$ cat src/rtl/alu_pkg.sv
// Shared ALU definitions: opcode encodings, status-bit positions and the
// rule deciding which opcodes write the architectural flags.
package alu_pkg;

  localparam int STATUS_W = 6;

  localparam int ST_C  = 5;
  localparam int ST_Z  = 4;
  localparam int ST_N  = 3;
  localparam int ST_V  = 2;
  localparam int ST_P  = 1;
  localparam int ST_AF = 0;

  localparam logic [2:0] OP_INC = 3'b001;
  localparam logic [2:0] OP_DEC = 3'b011;
  localparam logic [2:0] OP_ADD = 3'b100;
  localparam logic [2:0] OP_ADC = 3'b101;
  localparam logic [2:0] OP_SUB = 3'b110;
  localparam logic [2:0] OP_SBB = 3'b111;

  typedef logic [STATUS_W-1:0] status_t;

  // Opcodes 000 and 010 produce results that never touch the flag register.
  function automatic logic op_writes_flags(input logic [2:0] op);
    logic hit;
    case (op)
      OP_INC, OP_DEC, OP_ADD, OP_ADC, OP_SUB, OP_SBB: hit = 1'b1;
      default:                                        hit = 1'b0;
    endcase
    return hit;
  endfunction

endpackage

$ cat src/rtl/result_fifo.sv
// Two-entry valid/ready buffer with registered pointers; the write side is
// held off until the first clock edge after reset has been released.
module result_fifo #(
  parameter int DataW = 22
) (
  input  logic             clk,
  input  logic             rst,
  input  logic             wr_valid,
  output logic             wr_ready,
  input  logic [DataW-1:0] wr_data,
  output logic             rd_valid,
  input  logic             rd_ready,
  output logic [DataW-1:0] rd_data,
  output logic [1:0]       count
);

  logic [DataW-1:0] mem [2];
  logic             wr_ptr;
  logic             rd_ptr;
  logic [1:0]       count_q;
  logic             live_q;
  logic             push;
  logic             pop;

  // Readiness comes only from registered state, never from rd_ready.
  assign wr_ready = live_q && (count_q < 2'd2);
  assign rd_valid = (count_q != 2'd0);
  assign rd_data  = mem[rd_ptr];
  assign count    = count_q;

  assign push = wr_valid && wr_ready;
  assign pop  = rd_valid && rd_ready;

  always_ff @(posedge clk or posedge rst) begin
    if (rst) begin
      mem[0]  <= '0;
      mem[1]  <= '0;
      wr_ptr  <= 1'b0;
      rd_ptr  <= 1'b0;
      count_q <= 2'd0;
      live_q  <= 1'b0;
    end else begin
      live_q <= 1'b1;
      if (push) begin
        mem[wr_ptr] <= wr_data;
        wr_ptr      <= ~wr_ptr;
      end
      if (pop) begin
        rd_ptr <= ~rd_ptr;
      end
      case ({push, pop})
        2'b10:   count_q <= count_q + 2'd1;
        2'b01:   count_q <= count_q - 2'd1;
        default: count_q <= count_q;
      endcase
    end
  end

endmodule

$ cat src/rtl/alu_result_stage.sv
// ALU result stage: buffers {result, status} for the consumer and maintains
// the architectural flag register and a saturating overflow counter.
module alu_result_stage
  import alu_pkg::*;
#(
  parameter int Width     = 16,
  parameter int OVF_CNT_W = 8
) (
  input  logic                 clk,
  input  logic                 rst,
  input  logic                 in_valid,
  output logic                 in_ready,
  input  logic [Width-1:0]     in_out,
  input  logic [STATUS_W-1:0]  in_status,
  input  logic [2:0]           in_op,
  input  logic                 in_flag_we,
  output logic                 out_valid,
  input  logic                 out_ready,
  output logic [Width-1:0]     out_data,
  output logic [STATUS_W-1:0]  out_status,
  output logic [STATUS_W-1:0]  flags,
  output logic                 cin_fb,
  output logic [OVF_CNT_W-1:0] ovf_cnt,
  output logic [1:0]           occupancy
);

  localparam int EntryW = Width + STATUS_W;

  logic [EntryW-1:0] head;
  logic              push;

  result_fifo #(
    .DataW(EntryW)
  ) u_fifo (
    .clk     (clk),
    .rst     (rst),
    .wr_valid(in_valid),
    .wr_ready(in_ready),
    .wr_data ({in_out, in_status}),
    .rd_valid(out_valid),
    .rd_ready(out_ready),
    .rd_data (head),
    .count   (occupancy)
  );

  assign out_data   = head[STATUS_W +: Width];
  assign out_status = head[STATUS_W-1:0];

  assign push = in_valid && in_ready;

  // Flags follow the accepted result immediately, not when it drains.
  always_ff @(posedge clk or posedge rst) begin
    if (rst) begin
      flags <= '0;
    end else if (push && in_flag_we && op_writes_flags(in_op)) begin
      flags <= in_status;
    end
  end

  assign cin_fb = flags[ST_C];

  always_ff @(posedge clk or posedge rst) begin
    if (rst) begin
      ovf_cnt <= '0;
    end else if (push && in_status[ST_V] && (ovf_cnt != '1)) begin
      ovf_cnt <= ovf_cnt + OVF_CNT_W'(1);
    end
  end

endmodule

$ cat config.mk
export PLATFORM = asap7
export DESIGN_NAME = alu_result_stage
export DESIGN_NICKNAME = d
export VERILOG_FILES = /design/src/rtl/alu_pkg.sv /design/src/rtl/result_fifo.sv /design/src/rtl/alu_result_stage.sv
export SDC_FILE = /design/constraint.sdc
export NUM_CORES = 1
export LEC_CHECK = 0
export BUFFER_PORTS_ARGS = -buffer_cell BUFx3_ASAP7_75t_R
export CAP_MARGIN = 20
export CORE_MARGIN = 2
export CORE_UTILIZATION = 50
export CORNER = TC
export DETAILED_ROUTE_END_ITERATION = 10
export PLACE_DENSITY = 0.86
export SETUP_SLACK_MARGIN = 15.0
export SYNTH_ARGS = -nofsm -noshare
export SYNTH_HDL_FRONTEND = slang
export SYNTH_SLANG_ARGS = --single-unit
$ cat constraint.sdc
# times in ps, capacitances in fF
create_clock -name clk -period 230 [get_ports clk]
set_clock_uncertainty 10 [all_clocks]
set_input_delay 46 -clock clk [delete_from_list [all_inputs] [get_ports clk]]
set_output_delay 46 -clock clk [all_outputs]
set_load 10 [all_outputs]
* Word level (Yosys, flattened, before mapping)
Cells that the tools add are included.
** Cells by class
- Add/subtract/negate cells :: 3
- Order comparisons :: 4
- Equality and inequality tests :: 9
- Multiplexer cells :: 8
- Bitwise logic cells :: 4
- Reduce and logical (&&, ||, !) cells :: 11
** Operators by type and width (count)
- 22-bit 2-to-1 mux :: 4
- 44-bit bitwise mux :: 1
- 22-bit demux with 1-bit select :: 1
- 3-bit equality test (second input constant) :: 4
- 8-bit by 1-bit adder with 8-bit output (second input constant) :: 1
- 1-bit logical AND :: 8
- 8-bit != test (second input constant) :: 1
- 6-bit OR reduction :: 1
- 2-bit greater-or-equal comparator (second input constant) :: 2
- 1-bit inverter with 2-bit output :: 2
- 2-bit one-hot mux with 2 select lines :: 1
- 2-bit nonzero test :: 2
- 3-bit by 1-bit equality test with 1-bit output (second input constant) :: 1
- 3-bit by 2-bit equality test with 1-bit output (second input constant) :: 1
- 2-bit by 1-bit adder with 2-bit output (second input constant) :: 1
- 2-bit by 1-bit equality test with 1-bit output (second input constant) :: 1
- 2-bit equality test (second input constant) :: 1
- 2-bit by 1-bit less-than comparator with 1-bit output (second input constant) :: 1
- 2-bit less-than comparator (second input constant) :: 1
- 1-bit inverter :: 2
- 2-bit by 1-bit subtractor with 2-bit output (second input constant) :: 1
- 1-bit 2-to-1 mux :: 1
** Word-level totals
- Bits in registers :: 63

* Logic depth before layout (Yosys ltp)
Gate-level depths: netlist of run 1.
- Depth after elaboration :: 6
- Depth in mapped cells :: 6

* By module
Synthesis of run 1 repeated with hierarchy kept, for this count alone.
** Unflattened totals
- Cells, all modules :: 350
- Area, all modules :: 49.470 um^2
** Modules (own cells, without submodules)
- result_fifo :: times used 1, cells an instance 276, area each 38.987 um^2
- alu_result_stage :: times used 1, cells an instance 74, area each 10.483 um^2

* Worst setup path before layout of run 1
No wires, ideal clock.
- Path type :: register -> register
- Start :: reg u_fifo.count_q[0], in the netlist u_fifo.count[0]
- End :: reg u_fifo.count_q[0], in the netlist u_fifo.count[0]
- Arrival :: 233.5 ps
- Required time :: 201.1 ps
- Setup slack :: -32.4 ps
- Cell stages (with the launch flop) :: 5
- Path buffers :: 0
- Period minus slack after synthesis :: 262.4 ps
- Path through :: DFFASRHQNx1 NAND2x1 AND2x2 XNOR2x2 XNOR2x2
** On the way
- Elaborated cells on any way between the ends :: 11
** RTL lines
- start, declared :: line result_fifo.sv:20 : logic [1:0] count_q;
- start signal, assigned :: line result_fifo.sv:52 : 2'b10: count_q <= count_q + 2'd1;
- start signal, assigned :: line result_fifo.sv:53 : 2'b01: count_q <= count_q - 2'd1;
- start signal, assigned :: line result_fifo.sv:54 : default: count_q <= count_q;
- 2-bit nonzero test (*) :: line result_fifo.sv:27 : assign rd_valid = (count_q != 2'd0);
- via out_valid :: line alu_result_stage.sv:17 : output logic out_valid,
- 1-bit logical AND (*) :: line result_fifo.sv:32 : assign pop = rd_valid && rd_ready;
- 2-bit by 1-bit equality test with 1-bit output or 2-bit equality test (tied branches) :: line result_fifo.sv:51 : case ({push, pop})
- 2-bit one-hot mux with 2 select lines or 2-bit nonzero test (tied branches)
The timed path passes the listed nets; every way through them passes the cells marked *.
A chain may end at the register's enable or synchronous reset.

* Final worst setup path of run 1
- Start :: reg u_fifo.rd_ptr
- End :: out out_data[8]
** On the way
- Word-level cells in the longest chain between the ends :: 4
** Ends and longest elaborated chain
- start, declared :: line result_fifo.sv:19 : logic rd_ptr;
- start signal, assigned :: line result_fifo.sv:49 : rd_ptr <= ~rd_ptr;
- 1-bit inverter with 2-bit output (implied by the code) :: line result_fifo.sv:28 : assign rd_data = mem[rd_ptr];
- 22-bit 2-to-1 mux (implied by the code) (3 in a row) :: line result_fifo.sv:28
- end, declared :: line alu_result_stage.sv:19 : output logic [Width-1:0] out_data,
Every way passes these cells. The select of a mux whose other input is x is not followed.

==> reports/qor.txt, run 1 <==
status: complete, but fails checks
failing checks: negative setup slack
CTS buffer count: 9
initial drt markers: 111
largest net degree at the start of global routing: 49
reg-to-reg startpoint: u_fifo.count[1]
Tot Pwr: 0.002403 W
Hold Crit Start: in_out[6]
top sig layer: M5
Worst-Skew Late Latency: 62 ps
PwrDens: 33260 nW/um2
row cnt: 34
hold_ws: 6.847 ps
max_cap viols: 0
CP peak stage delay: 66 ps
Hold WC Path Type: input pin to flip-flop
Antenna Nets Post-Route: 0
fin util: 83.29%
CP delay by family, top: buffers and inverters
core area: 86.75 um2
Worst-path clk slew: 33 ps
port bufs: 69
CP startpoint kind: flip-flop
Max Slew Vio Count: 0
Worst Path Max Fanout: 5
IO Count: 71
Crit. End Element: output port
gpl congestion: 0.5619
die width: 13.51 um
Synth area leader: DFFASRHQNx1
vias in the first global route: 3510
fin crit period: 298.6 ps
fin area: 72.26 um2
Slew HR: 76.92%
Synth Warn #: 1
CP startpoint: u_fifo.rd_ptr
Layout fillers: 338
most common cell in the netlist: OA21x2
Worst Tran Pin Value: 73.84 ps
vias after detailed routing: 3604
critical path class: flip-flop to output port
cell mode on critical path: BUFx6f
CP bufs+invs: 3
share of the synthesized area in the top cell type: 52.86%
top cells by area, synth: DFFASRHQNx1 53%, OA21x2 17%, NAND2x1 14%, INVx1 4.2%, XNOR2x2 2.1%
commonest cells in the netlist: 74 x OA21x2, 70 x NAND2x1, 63 x DFFASRHQNx1, 43 x INVx1, 12 x BUFx2
CP cell instances: BUFx3 -> BUFx6f -> NAND2x2 -> OA21x2 -> BUFx6f
GRT overflow: 0
routed wire length: 1.164 mm
wire per inst: 1.937 um
share of cells above drive strength 1: 63.79%
Final period util: 129.8%
DRT M2 WL: 369 um
# diodes: 0
Clock Tree Root: BUFx2
total negative slack: -2723 ps
#FFs+latches synth: 63
DP Area: 59.28 um2
syn avg cell area: 0.1467 um2
highest clock rate: 3349 MHz
Final #Nets: 559
synthesized area: 45.18 um2
Post-Syn Instances: 308
Critical Path RT: 174 ps
Slowest cell on crit path: DFFASRHQNx1
Setup Viol. Count Final: 93
final hold viol count: 0
vias per std cell: 5.997
clk sinks: 63
CTS tree: built
first drt pass iteration count: 3
maximum level of the CTS H-tree: 3
VDD IR max: 0.01427 V
DRC: 0
main flop type after synthesis: DFFASRHQNx1
Worst Setup Slack, final: -68.60 ps
chip height: 13.51 um
M4 routed WL: 104 um
Leak: 68.44 nW
total die area: 182.4 um2
first-pass GRT wire length: 1.768 mm
routed wl M3: 644 um
Crit path arrival time: 243 ps
Initial Util: 52.08%
DP HPWL: 670.8 um
RSZ-0062 raised after global routing: yes
post-synthesis async set-or-reset flop share: 100.0%
clk buf depth: 2
Total Routing Usage GR: 7.594%
Area growth syn-to-layout: 59.92%
Unique masters post-synth: 22
sequential share of the synthesized area: 52.86%
through the flow:
stage               cells  setup WS, ps
floorplan             371        -19.19
global placement      513        -19.11
detailed placement    513        -20.61
CTS                   591        -66.05
global route          601        -79.00
finish                601        -68.60
final timing paths:
kind / end / slack, ps / cells after the start
hold reg to reg: u_fifo.mem[3] / 61 / 2
hold / removal: u_fifo.mem[12] / 7 / 3
setup / recovery: out_data[8] / -69 / 5
max in group asynchronous: u_fifo.mem[42] / 108 / 5
setup reg to reg: u_fifo.mem[21] / -26 / 7
min in group asynchronous: u_fifo.mem[13] / 13 / 4
registers in the layout (all words and copies together), names as in the netlist:
signal / cells
flags: 6
ovf_cnt: 8
u_fifo.count: 2
u_fifo.live_q: 1
u_fifo.mem: 44
u_fifo.rd_ptr: 1
u_fifo.wr_ptr: 1
what timing repair did:
action / CTS / global route
resized for setup: 137 / 15
endpoints found under the hold margin: 60 / 0
hold buffers: 26 / 0
gates cloned: 12 / 0
pin swaps: 16 / 12
setup buffers: 25 / 11
setup endpoints to repair: 100 / 101
power by group:
group / switching, W / total, W / internal, W
Combinational: 0.000758 / 0.00149 / 0.000728
Sequential: 0.000156 / 0.000685 / 0.000529
Clock: 0.000115 / 0.000232 / 0.000117
Total: 0.00103 / 0.00240 / 0.00137
cells in the final DEF, fill, tap and decap left out, drive strengths merged:
cell type	instances
OR2	6
OR4	2
NAND2	70
OAI21	3
DFFASRHQN	63
AO32	1
NOR2	4
AND2	3
BUF	177
OA21	74
AND4	2
OA211	1
AND5	2
XNOR2	6
OR3	7
INV	44
AOI21	2
TIEHI	64
OR5	2
layer usage:
metal | global-route usage, % | up-vias
M7 | 0 | -
M6 | 0 | 0
M5 | 2.639 | 0
M4 | 2.883 | 56
M3 | 16.60 | 225
M2 | 14.76 | 1968
M1 | - | 1355
logic make-up after synthesis:
group | Yosys count | synth area share, %
AND/OR/NAND/NOR | 98 | 19.52
other | 1 | 0.09681
AO/OA/AOI/OAI | 81 | 18.52
XOR/XNOR | 6 | 2.130
flip-flops | 63 | 52.86
buffers and inverters | 59 | 6.873
layout make-up:
| class | instances | area, um2 | share of cell area, % |
|---|---|---|---|
| flip-flops and latches | 63 | 23.88 | 33.05 |
| multi-input cells | 185 | 21.46 | 29.70 |
| repair buffers | 163 | 18.37 | 25.42 |
| tie cells | 64 | 2.799 | 3.874 |
| inverters | 43 | 2.143 | 2.966 |
| well taps | 68 | 1.983 | 2.744 |
| clock buffers | 14 | 1.545 | 2.139 |
| clock inverters | 1 | 0.07290 | 0.1009 |
worst register-to-register path, stage by stage, from the launching register on:
cell         delay, ps
DFFASRHQNx1         65
BUFx3               23
NAND2x2             12
OR3x2               38
BUFx6f              27
BUFx12f             25
NAND2x2             13
OA21x2              24
(Power assumes the default switching activity.)
==> inputs of run 2 (changes only) <==
- CELL_PAD_IN_SITES_DETAIL_PLACEMENT: not set -> 0
- CELL_PAD_IN_SITES_GLOBAL_PLACEMENT: not set -> 1
- CORE_MARGIN: 2 -> 1
- CORE_UTILIZATION: 50 -> 40
- GPL_TIMING_DRIVEN: not set -> 0
- PLACE_DENSITY: 0.86 -> 0.87
==> run 2 against run 1 <==
  * The run still ends with negative setup slack unresolved
  * Count of clock-buffer cells in the layout is 1 lower
  * Register-to-register slack lost 5 ps
  * Routed wire length decreased by 10%
  * Global-route usage rose by 0.61 points
  * Fmax decreased by 0.46%
  * Sequential power fell by 1%
  * Sequential share of layout area is 1.4 points lower
  * Total power rose by 1.6%
==> reports/qor.txt, run 2 (synthesis gave the netlist of run 1 again) <==
VDD IR max: 0.01437 V
share of cells above drive strength 1: 63.07%
CTS tree: built
gpl congestion: 0.5403
pre-CTS setup slack: -35.29 ps
Hold WC Path Type: input pin to flip-flop
highest clock rate: 3334 MHz
Setup Viol. Count Final: 94
DP HPWL: 655.2 um
core area: 111.5 um2
Slew HR: 81.27%
Worst-path clk slew: 34 ps
Worst-Skew Late Latency: 63 ps
final hold viol count: 0
chip height: 12.63 um
CTS buffer count: 9
vias in the first global route: 3452
max_cap viols: 0
most frequent cells in the layout: 74 x OA21x2, 64 x TIEHIx1, 63 x BUFx3, 63 x DFFASRHQNx1, 54 x BUFx6f
Worst Setup Slack, final: -69.97 ps
CP startpoint: u_fifo.rd_ptr
status: complete, but fails checks
Worst Path Max Fanout: 10
Leak: 74.13 nW
Area growth syn-to-layout: 67.06%
Hold Crit Start: in_out[4]
PwrDens: 32350 nW/um2
Initial Util: 40.54%
# diodes: 0
DRC: 0
M2 usage: 18.46%
maximum level of the CTS H-tree: 3
row cnt: 39
top flop regs: u_fifo.mem x44, ovf_cnt x8, flags x6
RSZ-0062 raised after global routing: yes
GR peak layer: M2
Max Slew Vio Count: 0
first-pass GRT wire length: 1.687 mm
clk sinks: 63
Clock Tree Root: BUFx2
commonest non-fill, non-tap cell in the layout: OA21x2
first drt pass iteration count: 4
reg-to-reg startpoint: ovf_cnt[0]
Total Routing Usage GR: 8.203%
M3 GRT Util: 16.46%
vias per std cell: 5.770
port bufs: 69
IO Count: 71
vias after detailed routing: 3606
Critical Path RT: 174 ps
routed wire length: 1.048 mm
total die area: 159.5 um2
largest net degree at the start of global routing: 64
initial drt markers: 59
multi-input logic area: 21.26 um2
Antenna Nets Post-Route: 0
Crit. End Element: output port
Tot Pwr: 0.002441 W
Largest register FFs: 44
critical path class: flip-flop to output port
failing checks: negative setup slack
Layout fillers: 526
Global Route M4 Usage: 2.960%
Final #Nets: 572
Crit path arrival time: 244 ps
wire per inst: 1.677 um
Seq. cell area: 23.88 um2
Final period util: 130.4%
fin crit period: 300.0 ps
Worst Tran Pin Value: 59.94 ps
die width: 12.63 um
GRT overflow: 0
fin util: 67.73%
clk buf depth: 2
largest register by flop count: u_fifo.mem
CP startpoint kind: flip-flop
-- run 2: per-layer routing --
layer,vias to the layer above,routed length (um),part of all wire [%]
M3,210,530,51
M6,0,0,0
M7,-,0,0
M2,1978,379,36
M5,0,28,2.7
M1,1382,-,-
M4,36,109,10
-- run 2: worst paths after layout --
path                                        end  slack (ps)  cells after the start
worst max-delay path                out_data[9]         -70                      5
worst min-delay path             u_fifo.mem[32]           6                      3
worst max register to register       ovf_cnt[6]         -31                      4
worst min register to register   u_fifo.mem[18]          58                      2
max in group asynchronous         u_fifo.mem[3]         127                      6
min in group asynchronous       u_fifo.count[1]          20                      5
-- run 2: cell type report --
type | instances | area share, %
flip-flops and latches | 63 | 31.64
multi-input cells | 185 | 28.16
repair buffers | 160 | 24.20
plain buffers | 16 | 4.327
tie cells | 64 | 3.709
well taps | 78 | 3.013
inverters | 43 | 2.724
clock buffers | 13 | 1.874
clock inverters | 3 | 0.3477
-- run 2: report_power, final --
group | switching, W | leakage, nW | total, W | internal [W]
Clock | 0.000121 | 2.01 | 0.000232 | 0.000111
Sequential | 0.000149 | 12.0 | 0.000678 | 0.000529
Combinational | 0.000760 | 60.1 | 0.00153 | 0.000772
Total | 0.00103 | 74.1 | 0.00244 | 0.00141
-- run 2: stage by stage --
step | instance area (um2) | hold slack (ps) | TNS (ps) | cells
after floorplan | 51.82 | 46.67 | -695.9 | 371
after global placement | 60.13 | 54.05 | -1506 | 518
after detailed placement | 60.13 | 54.50 | -1665 | 518
after CTS | 72.54 | 2.838 | -2388 | 600
after global routing | 75.48 | 0.1266 | -3230 | 625
final | 75.48 | 6.368 | -2460 | 625
-- run 2: timing repair --
action / CTS / global route
endpoints found under the setup margin: 101 / 101
setup buffers: 35 / 9
hold buffers: 24 / 13
hold endpoints to repair: 45 / 48
cloned: 7 / 1
pin swaps: 20 / 10
gates resized for setup: 139 / 10
-- run 2: critical path, cell delays in order, from the launching register on --
cell	delay, ps
DFFASRHQNx1	65
BUFx6f	28
BUFx12f	23
NAND2x1	12
OA21x2	25
BUFx6f	22
==> inputs of run 3 (changes only) <==
- PLACE_DENSITY: 0.87 -> not set
- PLACE_DENSITY_LB_ADDON: not set -> 0.1
==> run 3 against run 2 <==
  * The flow still finishes with violations (negative setup slack)
  * Routed wire length is 4.7% lower
  * Utilization is 2.9 points lower
  * Count of clock-buffer cells in the layout is 2 higher
  * Fmax is 0.78% higher
  * Clock power is 16% lower
  * Sequential power is 0.6% lower
  * Highest routed layer unchanged
  * Flip-flop and latch count stayed put
  * Global-route usage is 0.28 points lower
  * Via count is 5.6% lower
==> reports/qor.txt, run 3 (synthesis gave the netlist of run 1 again) <==
Final period util: 129.4%
Area growth syn-to-layout: 59.83%
Antenna Nets Post-Route: 0
top flop regs: u_fifo.mem x44, ovf_cnt x8, flags x6
largest register by flop count: u_fifo.mem
core area: 111.5 um2
Largest register FFs: 44
row cnt: 39
CP delay by family, top: buffers and inverters
Final #Nets: 552
Worst Setup Slack, final: -67.64 ps
DRC: 0
first-pass GRT wire length: 1.612 mm
Clock Tree Root: BUFx2
wire per inst: 1.654 um
critical path class: flip-flop to output port
PwrDens: 32390 nW/um2
Crit path arrival time: 242 ps
CP cell instances: BUFx6f -> BUFx12f -> NAND2x1 -> OA21x2 -> BUFx6f
CTS tree: built
CTS buffer count: 9
vias per std cell: 5.637
most frequent cells in the layout: 74 x OA21x2, 64 x TIEHIx1, 63 x BUFx3, 63 x DFFASRHQNx1, 47 x BUFx6f
CP startpoint kind: flip-flop
IO Count: 71
Worst Path Max Fanout: 10
routed wire length: 999 um
Worst-path clk slew: 31 ps
total negative slack: -2531 ps
status: complete, but fails checks
# diodes: 0
Worst Tran Pin Value: 287.7 ps
final hold viol count: 0
failing checks: negative setup slack
vias in the first global route: 3387
Worst-Skew Late Latency: 61 ps
Critical Path RT: 174 ps
first drt pass iteration count: 3
RSZ-0062 raised after global routing: yes
CP bufs+invs: 3
largest net degree at the start of global routing: 64
Tot Pwr: 0.002339 W
GRT overflow: 0
Initial Util: 40.54%
port bufs: 69
Slew HR: 10.08%
Slowest cell on crit path: DFFASRHQNx1
Crit. End Element: output port
die width: 12.63 um
highest clock rate: 3360 MHz
total die area: 159.5 um2
clk buf depth: 2
Hold WC Path Type: input pin to flip-flop
cell mode on critical path: BUFx6f
DP HPWL: 655.6 um
fin crit period: 297.6 ps
pre-CTS setup slack: -39.55 ps
commonest non-fill, non-tap cell in the layout: OA21x2
Setup Viol. Count Final: 91
vias after detailed routing: 3405
clk sinks: 63
gpl congestion: 0.5041
fin util: 64.80%
Leak: 69.34 nW
share of cells above drive strength 1: 60.08%
initial drt markers: 76
chip height: 12.63 um
Max Slew Vio Count: 0
max_cap viols: 0
VDD IR max: 0.01675 V
Total Routing Usage GR: 7.925%
maximum level of the CTS H-tree: 3
CP peak stage delay: 64 ps
run 3: cell types whose count changed in the layout (fill, tap and decap cells not counted), moves of 2 or more:
cell	previous run	this run
BUFx16f	2	0
BUFx2	46	37
BUFx4f	3	6
BUFx6f	54	47
INVx1	31	35
INVx2	12	7
NAND2x1	23	26
NAND2x2	47	44
run 3: path summary, 6_finish.rpt:
check | depth (start not counted) | endpoint | start | slack, ps
min in group asynchronous | 2 | ovf_cnt[5] | rst | 31
worst min-delay path | 3 | u_fifo.mem[42] | in_out[14] | 8
max in group asynchronous | 2 | u_fifo.mem[20] | rst | 117
worst min register to register | 2 | u_fifo.mem[18] | u_fifo.mem[18] | 59
worst max-delay path | 5 | out_status[4] | u_fifo.rd_ptr | -68
worst max register to register | 5 | ovf_cnt[1] | ovf_cnt[0] | -27
run 3: cell type report:
cell class / instances / area (um2)
Clock buffer: 15 / 1.327
Sequential cell: 63 / 23.88
Tie cell: 64 / 2.799
Tap cell: 78 / 2.274
Fill cell: 618 / 39.23
Buffer: 16 / 3.062
Multi-Input combinational cell: 185 / 20.91
Timing Repair Buffer: 140 / 15.95
Inverter: 43 / 2.012
run 3: power breakdown:
group	switching [W]	internal, W
Combinational	0.000739	0.000732
Clock	0.000107	0.0000884
Sequential	0.000143	0.000530
Total	0.000989	0.00135
run 3: what timing repair did:
action                                 CTS  global route
endpoints found under the hold margin   45             0
cloned                                   6             0
hold buffers                            24             0
pin swaps                               14            10
resized for setup                      126             7
setup endpoints to repair              101           101
setup buffers                           32             9
run 3: per-stage QoR:
step / hold slack, ps / cell area [um2] / std cells
after floorplan: 46.67 / 51.82 / 371
after global placement: 53.68 / 60.13 / 518
after detailed placement: 54.05 / 60.13 / 518
after CTS: 4.533 / 71.12 / 595
after global routing: 0.06010 / 72.21 / 604
final: 7.981 / 72.21 / 604
run 3: tightest hold or removal path, stage by stage:
cell and delay (ps):
BUFx2 15, BUFx3 17, OA21x2 22
run 3: layer usage:
layer / vias to the layer above / track usage, % / wire (um)
M1: 1341 / - / -
M2: 1880 / 16.13 / 370
M3: 133 / 16.72 / 525
M4: 51 / 2.343 / 59
M5: 0 / 3.568 / 43
M6: 0 / 0 / 0
M7: - / 0 / 0
